==> config.mk <==
export PLATFORM = asap7
export DESIGN_NAME = conv3_result_packer
export DESIGN_NICKNAME = d
export VERILOG_FILES = /design/src/rtl/conv3_pkg.sv /design/src/rtl/conv3_requant.sv /design/src/rtl/conv3_result_packer.sv
export SDC_FILE = /design/constraint.sdc
export NUM_CORES = 1
export LEC_CHECK = 0
export BUFFER_PORTS_ARGS = -buffer_cell BUFx2_ASAP7_75t_R
export CORE_ASPECT_RATIO = 1.1
export CORE_UTILIZATION = 40
export CORNER = TC
export DETAILED_ROUTE_END_ITERATION = 7
export PLACE_DENSITY = 0.74
export SETUP_SLACK_MARGIN = 10.0
export SYNTH_ARGS = -nofsm -noshare
export SYNTH_HDL_FRONTEND = slang
export SYNTH_SLANG_ARGS = --single-unit
==> constraint.sdc <==
# times in ps, capacitances in fF
create_clock -name i_clk -period 1060 [get_ports i_clk]
set_clock_uncertainty 10 [all_clocks]
set_input_delay 159 -clock i_clk [delete_from_list [all_inputs] [get_ports i_clk]]
set_output_delay 159 -clock i_clk [all_outputs]
set_load 3 [all_outputs]
==> src/rtl/conv3_pkg.sv <==
// Shared constants, width derivations and FSM state encoding for the conv3 result packer.
package conv3_pkg;

  localparam int DEFAULT_PRECISION_WIDTH = 4;
  localparam int LANES_PER_WORD          = 8;

  typedef enum logic [2:0] {
    ST_IDLE,
    ST_POLL,
    ST_READ,
    ST_PUSH,
    ST_FIN
  } state_e;

  function automatic int conv3_sum_width(input int precision_width);
    return 2 * precision_width + 4;
  endfunction

  // Each block of eight results occupies nine words, after a two-word header.
  function automatic int conv3_result_base(input int kernel_num);
    return 2 + 9 * (kernel_num / LANES_PER_WORD);
  endfunction

  // Control registers sit at the very top of the convolution address map.
  function automatic int conv3_done_addr(input int addr_width);
    return (1 << addr_width) - 1;
  endfunction

  function automatic int conv3_start_addr(input int addr_width);
    return (1 << addr_width) - 2;
  endfunction

  function automatic int conv3_clear_addr(input int addr_width);
    return (1 << addr_width) - 3;
  endfunction

endpackage

==> src/rtl/conv3_requant.sv <==
// Requantizer: arithmetic right shift of a signed sum, truncation, then saturation.
// Defining CONV3_PACKER_RELU_EN selects unsigned ReLU clamping instead of signed clamping.
module conv3_requant
  import conv3_pkg::*;
#(
  parameter int PRECISION_WIDTH = DEFAULT_PRECISION_WIDTH,
  parameter int SUM_WIDTH       = conv3_sum_width(PRECISION_WIDTH),
  parameter int SHIFT_WIDTH     = $clog2(SUM_WIDTH)
) (
  input  logic [SUM_WIDTH-1:0]       i_sum,
  input  logic [SHIFT_WIDTH-1:0]     i_shift,
  output logic [PRECISION_WIDTH-1:0] o_q
);

  logic signed [SUM_WIDTH-1:0] shifted;

  assign shifted = $signed(i_sum) >>> i_shift;

`ifdef CONV3_PACKER_RELU_EN
  localparam logic signed [SUM_WIDTH-1:0] SAT_MAX = SUM_WIDTH'((1 << PRECISION_WIDTH) - 1);

  always_comb begin
    o_q = shifted[PRECISION_WIDTH-1:0];
    if (shifted[SUM_WIDTH-1]) begin
      o_q = '0;
    end else if (shifted > SAT_MAX) begin
      o_q = '1;
    end
  end
`else
  localparam logic signed [SUM_WIDTH-1:0] SAT_MAX = SUM_WIDTH'((1 << (PRECISION_WIDTH - 1)) - 1);
  localparam logic signed [SUM_WIDTH-1:0] SAT_MIN = SUM_WIDTH'(-(1 << (PRECISION_WIDTH - 1)));

  always_comb begin
    o_q = shifted[PRECISION_WIDTH-1:0];
    if (shifted < SAT_MIN) begin
      o_q = SAT_MIN[PRECISION_WIDTH-1:0];
    end else if (shifted > SAT_MAX) begin
      o_q = SAT_MAX[PRECISION_WIDTH-1:0];
    end
  end
`endif

endmodule

==> src/rtl/conv3_result_packer.sv <==
// Polls the convolution done flag, reads results, requantizes and packs eight per output word.
// Saturation mode is selected by the CONV3_PACKER_RELU_EN macro inside conv3_requant.
module conv3_result_packer
  import conv3_pkg::*;
#(
  parameter int PRECISION_WIDTH  = DEFAULT_PRECISION_WIDTH,
  parameter int VALID_ADDR_WIDTH = 14,
  parameter int DATA_WIDTH       = 32,
  parameter int KERNEL_NUM       = 112
) (
  input  logic                                     i_clk,
  input  logic                                     i_rst_n,
  input  logic                                     i_start,
  input  logic                                     i_abort,
  input  logic [$clog2(2*PRECISION_WIDTH+4)-1:0]   i_shift,
  output logic                                     o_re,
  output logic [VALID_ADDR_WIDTH-1:0]              o_read_addr,
  input  logic [DATA_WIDTH-1:0]                    i_rdata,
  output logic                                     o_valid,
  input  logic                                     i_ready,
  output logic [DATA_WIDTH-1:0]                    o_data,
  output logic                                     o_busy,
  output logic                                     o_done
);

  localparam int SUM_WIDTH   = conv3_sum_width(PRECISION_WIDTH);
  localparam int SHIFT_WIDTH = $clog2(SUM_WIDTH);
  localparam int RESULT_BASE = conv3_result_base(KERNEL_NUM);
  localparam int IDX_WIDTH   = $clog2(KERNEL_NUM + 1);
  localparam int LANE_WIDTH  = $clog2(LANES_PER_WORD);

  localparam logic [VALID_ADDR_WIDTH-1:0] DONE_ADDR =
    VALID_ADDR_WIDTH'(conv3_done_addr(VALID_ADDR_WIDTH));
  localparam logic [VALID_ADDR_WIDTH-1:0] BASE_ADDR = VALID_ADDR_WIDTH'(RESULT_BASE);

  state_e                     state_q, state_d;
  logic [IDX_WIDTH-1:0]       idx_q, idx_d;
  logic [LANE_WIDTH-1:0]      lane_q, lane_d;
  logic [DATA_WIDTH-1:0]      pack_q, pack_d;
  logic [SHIFT_WIDTH-1:0]     shift_q, shift_d;
  logic [PRECISION_WIDTH-1:0] req_value;
  logic                       unused_rdata;

  // Bits above the accumulator width carry nothing this block needs.
  assign unused_rdata = ^i_rdata[DATA_WIDTH-1:SUM_WIDTH];

  conv3_requant #(
    .PRECISION_WIDTH (PRECISION_WIDTH),
    .SUM_WIDTH       (SUM_WIDTH),
    .SHIFT_WIDTH     (SHIFT_WIDTH)
  ) u_requant (
    .i_sum   (i_rdata[SUM_WIDTH-1:0]),
    .i_shift (shift_q),
    .o_q     (req_value)
  );

  always_comb begin
    state_d     = state_q;
    idx_d       = idx_q;
    lane_d      = lane_q;
    pack_d      = pack_q;
    shift_d     = shift_q;
    o_re        = 1'b0;
    o_read_addr = '0;
    o_valid     = 1'b0;
    o_done      = 1'b0;

    unique case (state_q)
      ST_IDLE: begin
        if (i_start) begin
          shift_d = i_shift;
          idx_d   = '0;
          lane_d  = '0;
          pack_d  = '0;
          state_d = ST_POLL;
        end
      end
      ST_POLL: begin
        o_re        = 1'b1;
        o_read_addr = DONE_ADDR;
        if (i_rdata[0]) begin
          state_d = ST_READ;
        end
      end
      ST_READ: begin
        o_re        = 1'b1;
        o_read_addr = BASE_ADDR + VALID_ADDR_WIDTH'(idx_q);
        // Lane 0 lands in the most significant slot of the word.
        for (int l = 0; l < LANES_PER_WORD; l++) begin
          if (lane_q == LANE_WIDTH'(l)) begin
            pack_d[DATA_WIDTH-1-l*PRECISION_WIDTH -: PRECISION_WIDTH] = req_value;
          end
        end
        idx_d  = idx_q + 1'b1;
        lane_d = lane_q + 1'b1;
        if (lane_q == LANE_WIDTH'(LANES_PER_WORD - 1)) begin
          state_d = ST_PUSH;
        end
      end
      ST_PUSH: begin
        o_valid = 1'b1;
        if (i_ready) begin
          state_d = (idx_q == IDX_WIDTH'(KERNEL_NUM)) ? ST_FIN : ST_READ;
        end
      end
      ST_FIN: begin
        o_done  = 1'b1;
        state_d = ST_IDLE;
      end
      default: begin
        state_d = ST_IDLE;
      end
    endcase

    if (i_abort) begin
      state_d = ST_IDLE;
      idx_d   = '0;
      lane_d  = '0;
      pack_d  = '0;
    end
  end

  assign o_busy = (state_q != ST_IDLE);
  assign o_data = pack_q;

  always_ff @(posedge i_clk or negedge i_rst_n) begin
    if (!i_rst_n) begin
      state_q <= ST_IDLE;
      idx_q   <= '0;
      lane_q  <= '0;
      pack_q  <= '0;
      shift_q <= '0;
    end else begin
      state_q <= state_d;
      idx_q   <= idx_d;
      lane_q  <= lane_d;
      pack_q  <= pack_d;
      shift_q <= shift_d;
    end
  end

endmodule

Yosys cells after proc, flatten, opt, wreduce, memory -nomap -nowiden
Index checks and enable logic that the tools add are counted.
- flip-flop bits (word level): 49
- output and inout bits: 50
- $add $sub $neg: 3
- $lt $le $gt $ge: 2
- equality and inequality tests: 23
- shift-type cells: 1
- muxes and demuxes: 30
- reduce and logical (&&, ||, !) cells: 16
- operators by type and width (operator ; number):
    32-bit 2-to-1 mux ; 2
    32-bit one-hot mux with 2 select lines ; 1
    4-bit 2-to-1 mux ; 10
    3-bit != test (second input constant) ; 11
    14-bit one-hot mux with 2 select lines ; 1
    3-bit 2-to-1 mux ; 8
    3-bit AND reduction ; 8
    3-bit == test (second input constant) ; 5
    7-bit 2-to-1 mux ; 2
    7-bit one-hot mux with 2 select lines ; 1
    3-bit by 2-bit == test with 1-bit output (second input constant) ; 4
    12-bit by 4-bit > comparator with 1-bit output (second input constant) ; 1
    12-bit by 4-bit less-than comparator with 1-bit output (second input constant) ; 1
    3-bit one-hot mux with 4 select lines ; 1
    12-bit by 4-bit >>> shifter with 12-bit output ; 1
    8-bit by 7-bit adder with 9-bit output (first input constant) ; 1
    7-bit by 1-bit adder with 7-bit output (second input constant) ; 1
    7-bit == test (second input constant) ; 1
    3-bit by 1-bit == test with 1-bit output (second input constant) ; 2
    3-bit logical NOT ; 2
    3-bit one-hot mux with 2 select lines ; 1
    3-bit nonzero test ; 2
    2-bit AND reduction ; 2
    4-bit AND reduction ; 1
    other kinds (3) ; 5

Longest topological paths before layout
Gate-level depths: netlist of run 1.
- depth in word-level cells: 7
- gate-level depth with buffers: 10
- mapped depth without buffers: 7

By module
Synthesis of run 1 repeated with hierarchy kept, for this count alone.
- cells, all modules: 389
- area, all modules: 51.161 um^2
- modules (own cells, without submodules) (module ; times used ; cells each ; area each (um^2) ; sequential area each (um^2)):
    conv3_result_packer ; 1 ; 283 ; 40.824 ; 18.575
    conv3_requant ; 1 ; 106 ; 10.337 ; 0.000

Least setup slack after synthesis of run 1
OpenSTA, ideal clock, no wires.
- path type: input port to flip-flop
- start: input port i_rdata[11]
- end: register pack_q[29] (netlist: o_data[29])
- setup time: 7.8 ps
- arrival time: 440.8 ps
- path slack: 601.3 ps
- stages: 9
- buffers on the path: 2
- cells stage by stage: BUFx3 OR2x2 OA211x2 AO221x1 OA31x2 OR5x1 AO21x1 BUFx3 AO31x2
- longest elaborated chain between the ends: 7
- elaborated cells on any way between the ends: 8
- those cells by class: order compare (2); shift (1); mux (5)
- ends and longest elaborated chain (element ; RTL line ; RTL):
    start, declared ; conv3_result_packer.sv:18 ; input logic [DATA_WIDTH-1:0] i_rdata,
    12-bit by 4-bit >>> shifter with 12-bit output * ; conv3_requant.sv:17 ; assign shifted = $signed(i_sum) >>> i_shift;
    12-bit by 4-bit > comparator with 1-bit output ; conv3_requant.sv:38 ; end else if (shifted > SAT_MAX) begin
    4-bit 2-to-1 mux ; conv3_requant.sv:38 ;
    4-bit 2-to-1 mux * ; conv3_requant.sv:36 ; if (shifted < SAT_MIN) begin
    4-bit 2-to-1 mux * ; conv3_result_packer.sv:90 ; if (lane_q == LANE_WIDTH'(l)) begin
    32-bit one-hot mux with 2 select lines * ; conv3_result_packer.sv:68 ; unique case (state_q)
    32-bit 2-to-1 mux * ; conv3_result_packer.sv:115 ; if (i_abort) begin
    end signal, assigned ; conv3_result_packer.sv:137 ; pack_q <= pack_d;
    end, declared ; conv3_result_packer.sv:39 ; logic [DATA_WIDTH-1:0] pack_q, pack_d;
Every way passes the cells marked *; elsewhere a longest branch is shown, timed or not. The select of a mux whose other input is x is not followed.
A chain may end at the register's enable or synchronous reset.

Worst setup path after layout of run 1
- start: register shift_q[0]
- end: register pack_q[2] (netlist: o_data[2])
- longest elaborated chain between the ends: 7
- elaborated cells on any way between the ends: 8
- those cells by class: order compare (2); shift (1); mux (5)
- ends and longest elaborated chain (element ; RTL line ; RTL):
    start, declared ; conv3_result_packer.sv:40 ; logic [SHIFT_WIDTH-1:0] shift_q, shift_d;
    start signal, assigned ; conv3_result_packer.sv:138 ; shift_q <= shift_d;
    12-bit by 4-bit >>> shifter with 12-bit output * ; conv3_requant.sv:17 ;
    12-bit by 4-bit > comparator with 1-bit output ; conv3_requant.sv:38 ;
    4-bit 2-to-1 mux ; conv3_requant.sv:38 ;
    4-bit 2-to-1 mux * ; conv3_requant.sv:36 ;
    4-bit 2-to-1 mux * ; conv3_result_packer.sv:90 ;
    32-bit one-hot mux with 2 select lines * ; conv3_result_packer.sv:68 ;
    32-bit 2-to-1 mux * ; conv3_result_packer.sv:115 ;
Marks and branches as above.

==> impl_metrics.py, run 1 <==
metrics = {
    "outcome": {
        "outcome": "finished, final reports clean",
    },
    "power": {
        "total_power_mw": 0.247,
        "p_leak_nw": 41.5,
        "power.density_nw_per_um2": 4110,
        "ir_worst_vdd_mv": 1.18,
    },
    "clock_tree": {
        "cts_tree": "done",
        "root_buffer": "BUFx4",
        "cts_buffer_depth": 2,
        "postCtsHoldBufs": 0,
        "clk_pin_slew_ps": 28,
        "htreeDepth": 2,
        "numCtsBuffers": 5,
        "ctsResizeCount": 0,
        "clock_sinks": 49,
        "cts_setup_buffers": 0,
        "clkLatencyLatePin_ps": 58,
    },
    "synthesis": {
        "synth_area_sq_um": 52.4,
        "synth-main-ff-cell": "DFFASRHQNx1",
        "synth-seq-cells": 49,
        "yosys_warnings": 1,
        "seq_area_frac_synth_pct": 35.5,
        "ys_types": 37,
        "synth-async-reset-ratio_pct": 100,
        "postSynthCellCount": 398,
        "postSynthAreaPerCell_sq_um": 0.132,
    },
    "place": {
        "portBuffers": 70,
        "place_congestion": 0.561,
        "dp_hpwl_um": 776,
        "place_area_sq_um": 59.3,
        "pre_cts_ws_ps": 524,
    },
    "layout": {
        "nNetsFinal": 532,
        "antenna_cells": 0,
        "final_area_sq_um": 60.0,
        "drive_gt1_share_pct": 32.5,
        "fillerInstances": 687,
        "syn2layout_area_growth_pct": 14.6,
    },
    "floorplanning": {
        "die_x_um": 12.9,
        "row_count": 44,
        "start_util_pct": 40.6,
        "ios": 91,
        "dieArea_sq_um": 181,
        "die_y_um": 14.0,
        "core_area_sq_um": 129,
    },
    "critical_path": {
        "critPathKind": "register to register",
        "end_kind": "register",
        "startpoint_type": "register",
        "critPathArrivalTime_ps": 577,
        "worstPathRequired_ps": 1092,
        "cp_max_fo": 22,
    },
    "timing": {
        "setup_viol": 0,
        "tns_ps": 0,
        "rsz0062_at_grt": "no",
        "fin_crit_sh_pct": 51.3,
        "relSlewSlack_pct": 32.7,
        "worst_pin_slew_ps": 215,
        "slew_violations": 0,
        "timing.fmax_ghz": 1.84,
        "fin_crit_ps": 544,
        "hold_viol": 0,
        "setup_ws_ps": 516,
    },
    "drt": {
        "viasPerCell": 6.47,
        "routed_wl_um": 975,
        "first_pass_iters": 4,
        "wire_per_inst_um": 1.68,
        "vias": 3753,
        "drcViolationCount": 0,
        "drtIter0Drc": 125,
        "ant_nets": 0,
    },
    "global_routing": {
        "first_global_vias": 3544,
        "grt_overflow": 0,
        "grt_pass1_wl_um": 1620,
        "grt_use_total_pct": 6.66,
        "grt_max_degree": 50,
    },
    "job": {
        "maxCapViolations": 0,
    },
    "min_path": {
        "hold_class": "register to register",
    },
}
Yosys cell counts (11+ instances only):
| master | n | area (sq um) |
|---|---|---|
| DFFASRHQNx1 | 49 | 18.6 |
| OA211x2 | 11 | 1.28 |
| AND2x2 | 28 | 2.45 |
| NOR2x1 | 36 | 3.15 |
| OR2x2 | 16 | 1.40 |
| NAND2x1 | 21 | 1.84 |
| INVx1 | 55 | 2.41 |
| AO31x2 | 16 | 3.73 |
| BUFx2 | 25 | 1.82 |
| AO21x1 | 43 | 3.76 |
| OR3x1 | 11 | 0.962 |
| AND3x1 | 18 | 1.57 |
through the flow:
stage | cells | utilization [%] | hold WS [ps]
2_1_floorplan | 446 | - | 60.2
3_3_place_gp | 572 | 46.0 | 60.0
3_5_place_dp | 572 | 46.0 | 61.5
4_1_cts | 580 | 46.6 | 60.4
5_1_grt | 580 | 46.6 | 61.7
6_report | 580 | 46.6 | 61.8
metal layers:
| layer | wire length (um) | vias to the layer above | GRT usage (%) | share of wire [%] |
|---|---|---|---|---|
| M2 | 391 | 2051 | 15.4 | 40 |
| M7 | 0 | - | 0 | 0 |
| M3 | 461 | 199 | 13.3 | 47 |
| M5 | 21 | 0 | 1.25 | 2.2 |
| M4 | 99 | 26 | 2.51 | 10 |
| M1 | - | 1477 | - | - |
| M6 | 0 | 0 | 0 | 0 |
flip-flops by register name (all words and copies together), names as in the netlist:
signal / count
state_q: 3
idx_q: 7
o_data: 32
lane_q: 3
shift_q: 4
cell families after synthesis:
kind of cell,share of synthesized area [%]
other cells,0.0835
simple gates,26.0
flops,35.5
xor+xnor,0.306
buf+inv,10.1
compound gates,28.1
cell type report:
class | count | area [sq um] | share of cell area [%]
clock buffers | 6 | 0.583 | 0.971
clock inverters | 2 | 0.175 | 0.291
well taps | 88 | 2.57 | 4.27
inverters | 55 | 2.41 | 4.01
repair buffers | 70 | 5.10 | 8.50
multi-input cells | 261 | 28.5 | 47.5
flip-flops and latches | 49 | 18.6 | 30.9
tie cells | 49 | 2.14 | 3.57
final timing paths:
path,start,end,slack [ps],cells past startpoint
setup / recovery,shift_q[0],o_data[2],516,7
hold / removal,o_data[3],o_data[3],62,2
setup reg to reg,shift_q[0],o_data[2],516,7
hold reg to reg,o_data[3],o_data[3],62,2
max in group asynchronous,i_rst_n,lane_q[2],868,1
min in group asynchronous,i_rst_n,o_data[25],127,1
critical path, stage by stage, from the launching register on:
cell	delay [ps]
DFFASRHQNx1	127
INVx1	83
OA211x2	75
OR3x1	38
AO32x1	33
OR5x1	59
NAND2x2	55
AO31x2	37
cell usage in the layout (no fill, tap or decap), types with 2 or more instances in the layout:
master       count
AND2x2          28
AND3x1          18
AND4x1           4
AND5x1           2
AO21x1          43
AO221x1          4
AO31x2          16
AO32x1           3
AOI211x1         4
AOI21x1          7
AOI221x1         4
AOI22x1          2
BUFx2           71
BUFx4            5
DFFASRHQNx1     49
INVx1           55
INVx4            2
NAND2x1         21
NOR2x1          36
NOR3x1           4
OA211x2         11
OA21x2           6
OA31x2           2
OAI21x1          7
OR2x2           16
OR3x1           11
OR4x1            3
OR5x1            3
TIEHIx1         49
power by group:
part	switching (mW)	total [mW]	internal, mW
Combinational	0.0881	0.155	0.0669
Sequential	0.0184	0.0636	0.0452
Clock	0.0180	0.0284	0.0104
No activity file was read; power rests on OpenSTA's default activity.
==> inputs of run 2 (changes only) <==
--- a/config.mk
+++ b/config.mk
@@ -5,12 +5,13 @@
 export SDC_FILE = /design/constraint.sdc
 export NUM_CORES = 1
 export LEC_CHECK = 0
+export ABC_AREA = 1
 export BUFFER_PORTS_ARGS = -buffer_cell BUFx2_ASAP7_75t_R
 export CORE_ASPECT_RATIO = 1.1
 export CORE_UTILIZATION = 40
 export CORNER = TC
 export DETAILED_ROUTE_END_ITERATION = 7
-export PLACE_DENSITY = 0.74
+export PLACE_DENSITY = 0.77
 export SETUP_SLACK_MARGIN = 10.0
 export SYNTH_ARGS = -nofsm -noshare
 export SYNTH_HDL_FRONTEND = slang
==> constraint.sdc (replaced) <==
# times in ps, capacitances in fF
create_clock -name i_clk -period 440 [get_ports i_clk]
set_clock_uncertainty 10 [all_clocks]
set_input_delay 66 -clock i_clk [delete_from_list [all_inputs] [get_ports i_clk]]
set_output_delay 66 -clock i_clk [all_outputs]
set_load 3 [all_outputs]
==> impl_metrics.py, run 2 <==
metrics = {
    "drt": {
        "drtIter0Drc": 120,
        "drcViolationCount": 0,
        "first_pass_iters": 3,
        "wire_per_inst_um": 1.49,
        "routed_wl_um": 887,
        "vias": 3560,
        "viasPerCell": 5.97,
        "ant_nets": 0,
    },
    "synthesis": {
        "ys_types": 31,
        "postSynthAreaPerCell_sq_um": 0.125,
        "synth-main-ff-cell": "DFFASRHQNx1",
        "synthTopCellsByArea": "DFFASRHQNx1 37%, AOI21x1 10%, NOR2x1 9.4%",
        "synth_top_cell_area_share_pct": 36.9,
        "seq_area_frac_synth_pct": 36.9,
        "synth_common_cells": "69 x INVx1, 54 x NOR2x1, 49 x DFFASRHQNx1",
        "postSynthCellCount": 403,
        "yosysMostFrequentCell": "INVx1",
        "synth-async-reset-ratio_pct": 100,
        "synth-seq-cells": 49,
        "synth_area_sq_um": 50.3,
        "yosys_warnings": 1,
        "synth_top_cell_by_area": "DFFASRHQNx1",
    },
    "power": {
        "p_leak_nw": 38.9,
        "power.density_nw_per_um2": 12700,
        "ir_worst_vdd_mv": 4.98,
    },
    "timing": {
        "setup_viol": 0,
        "slew_violations": 0,
        "hold_viol": 0,
        "timing.fmax_ghz": 2.62,
        "rsz0062_at_grt": "no",
        "fin_crit_ps": 381,
        "tns_ps": 0,
        "fin_crit_sh_pct": 86.6,
        "worst_pin_slew_ps": 219,
        "hold_slack_ps": 13.3,
        "relSlewSlack_pct": 31.6,
    },
    "clock_tree": {
        "ctsResizeCount": 0,
        "cts_buffer_depth": 2,
        "cts_tree": "done",
        "clk_pin_slew_ps": 29,
        "postCtsHoldBufs": 0,
        "clkLatencyLatePin_ps": 59,
        "htreeDepth": 2,
        "numCtsBuffers": 5,
        "root_buffer": "BUFx4",
        "cts_setup_buffers": 0,
        "clock_sinks": 49,
    },
    "layout": {
        "final_area_sq_um": 58.8,
        "largest_reg_flops": 32,
        "layout_commonest_cell": "BUFx2",
        "multi_input_area_sq_um": 25.9,
        "drive_gt1_share_pct": 23.7,
        "fillerInstances": 616,
        "regArea_sq_um": 18.6,
        "nNetsFinal": 550,
        "syn2layout_area_growth_pct": 17.0,
        "layoutNonFillerInstCount": 596,
        "layout_common_cells": "70 x BUFx2, 69 x INVx1, 54 x NOR2x1",
        "antenna_cells": 0,
    },
    "global_routing": {
        "grt_pass1_wl_um": 1540,
        "grt_max_degree": 50,
        "grt_overflow": 0,
        "first_global_vias": 3376,
        "grt_use_total_pct": 6.47,
    },
    "job": {
        "maxCapViolations": 0,
    },
    "floorplanning": {
        "core_area_sq_um": 124,
        "ios": 91,
        "start_util_pct": 40.7,
        "row_count": 43,
        "die_y_um": 13.8,
        "die_x_um": 12.7,
        "dieArea_sq_um": 175,
    },
    "place": {
        "dp_hpwl_um": 726,
        "place_congestion": 0.555,
        "placed_cells": 588,
        "place_area_sq_um": 57.8,
        "portBuffers": 70,
    },
    "critical_path": {
        "critPathKind": "register to register",
        "critPathArrivalTime_ps": 411,
        "end_kind": "register",
        "cp_max_fo": 9,
        "worstPathRequired_ps": 470,
        "startpoint_type": "register",
    },
    "min_path": {
        "hold_class": "input pin to register",
    },
    "outcome": {
        "outcome": "finished, final reports clean",
    },
}
[run 2: changes by cell type in the layout (fill, tap and decap cells not counted), sizes merged, moves of 4 or more]
| cell | delta |
|---|---|
| AOI211 | -4 |
| INV | +18 |
| AO31 | -16 |
| OR2 | -16 |
| AND2 | -6 |
| AND3 | +4 |
| NOR2 | +22 |
| OA211 | -11 |
| NAND2 | +10 |
| OAI21 | +11 |
| AOI21 | +36 |
| AO221 | -4 |
| OR3 | -10 |
[run 2: report_power, final]
part           internal [mW]  total (mW)  switching [mW]
clock network         0.0251      0.0714          0.0463
registers              0.154       0.184          0.0298
logic                  0.185       0.494           0.309
total                  0.365       0.749           0.385
[run 2: area by class of cell]
| type | instances | area share (%) |
|---|---|---|
| Clock buffer | 5 | 0.867 |
| Inverter | 73 | 5.65 |
| Clock inverter | 3 | 0.892 |
| Sequential cell | 49 | 31.6 |
| Timing Repair Buffer | 73 | 9.12 |
| Tap cell | 86 | 4.26 |
| Multi-Input combinational cell | 258 | 44.0 |
| Tie cell | 49 | 3.64 |
[run 2: per-layer routing]
| metal | GRT usage, % | vias up | part of all wire [%] | routed length (um) |
|---|---|---|---|---|
| M1 | - | 1435 | - | - |
| M4 | 2.30 | 31 | 11 | 101 |
| M7 | 0 | - | 0 | 0 |
| M3 | 12.6 | 206 | 48 | 429 |
| M6 | 0 | 0 | 0 | 0 |
| M2 | 15.5 | 1888 | 38 | 338 |
| M5 | 1.25 | 0 | 2.0 | 18 |
[run 2: metrics by stage]
stage	util (%)	setup WS, ps	power, mW
floorplan	-	110	0.626
global placement	46.8	63.3	0.679
detailed placement	46.8	57.6	0.685
CTS	47.6	58.5	0.755
global route	47.6	38.9	0.785
finish	47.6	58.8	0.749
[run 2: path summary, 6_finish.rpt]
path                            start         end  slack (ps)  depth (start not counted)
hold reg to reg              idx_q[4]    idx_q[4]          58                          2
max in group asynchronous     i_rst_n  state_q[0]         341                          1
setup / recovery           shift_q[0]   o_data[6]          59                         11
setup reg to reg           shift_q[0]   o_data[6]          59                         11
min in group asynchronous     i_rst_n  o_data[17]          30                          1
hold / removal             i_shift[1]  shift_q[1]          13                          2
[run 2: worst max-delay path, cell delays in order, from the launching register on]
cell and delay [ps]:
DFFASRHQNx1 95, INVx2 45, NAND2x1 22, NAND2x1 18, AOI21x1 16, OAI21x1 18
NOR2x1 19, NOR2x1 17, NAND3x1 13, AOI21x1 33, NAND2x2 31, AOI21x1 18
[run 2: cells by family after synthesis]
family / after synthesis / share of synthesized area [%]
simple gates: 142 / 27.1
compound gates: 116 / 24.4
buf+inv: 95 / 11.5
flops: 49 / 36.9
other cells: 1 / 0.0870
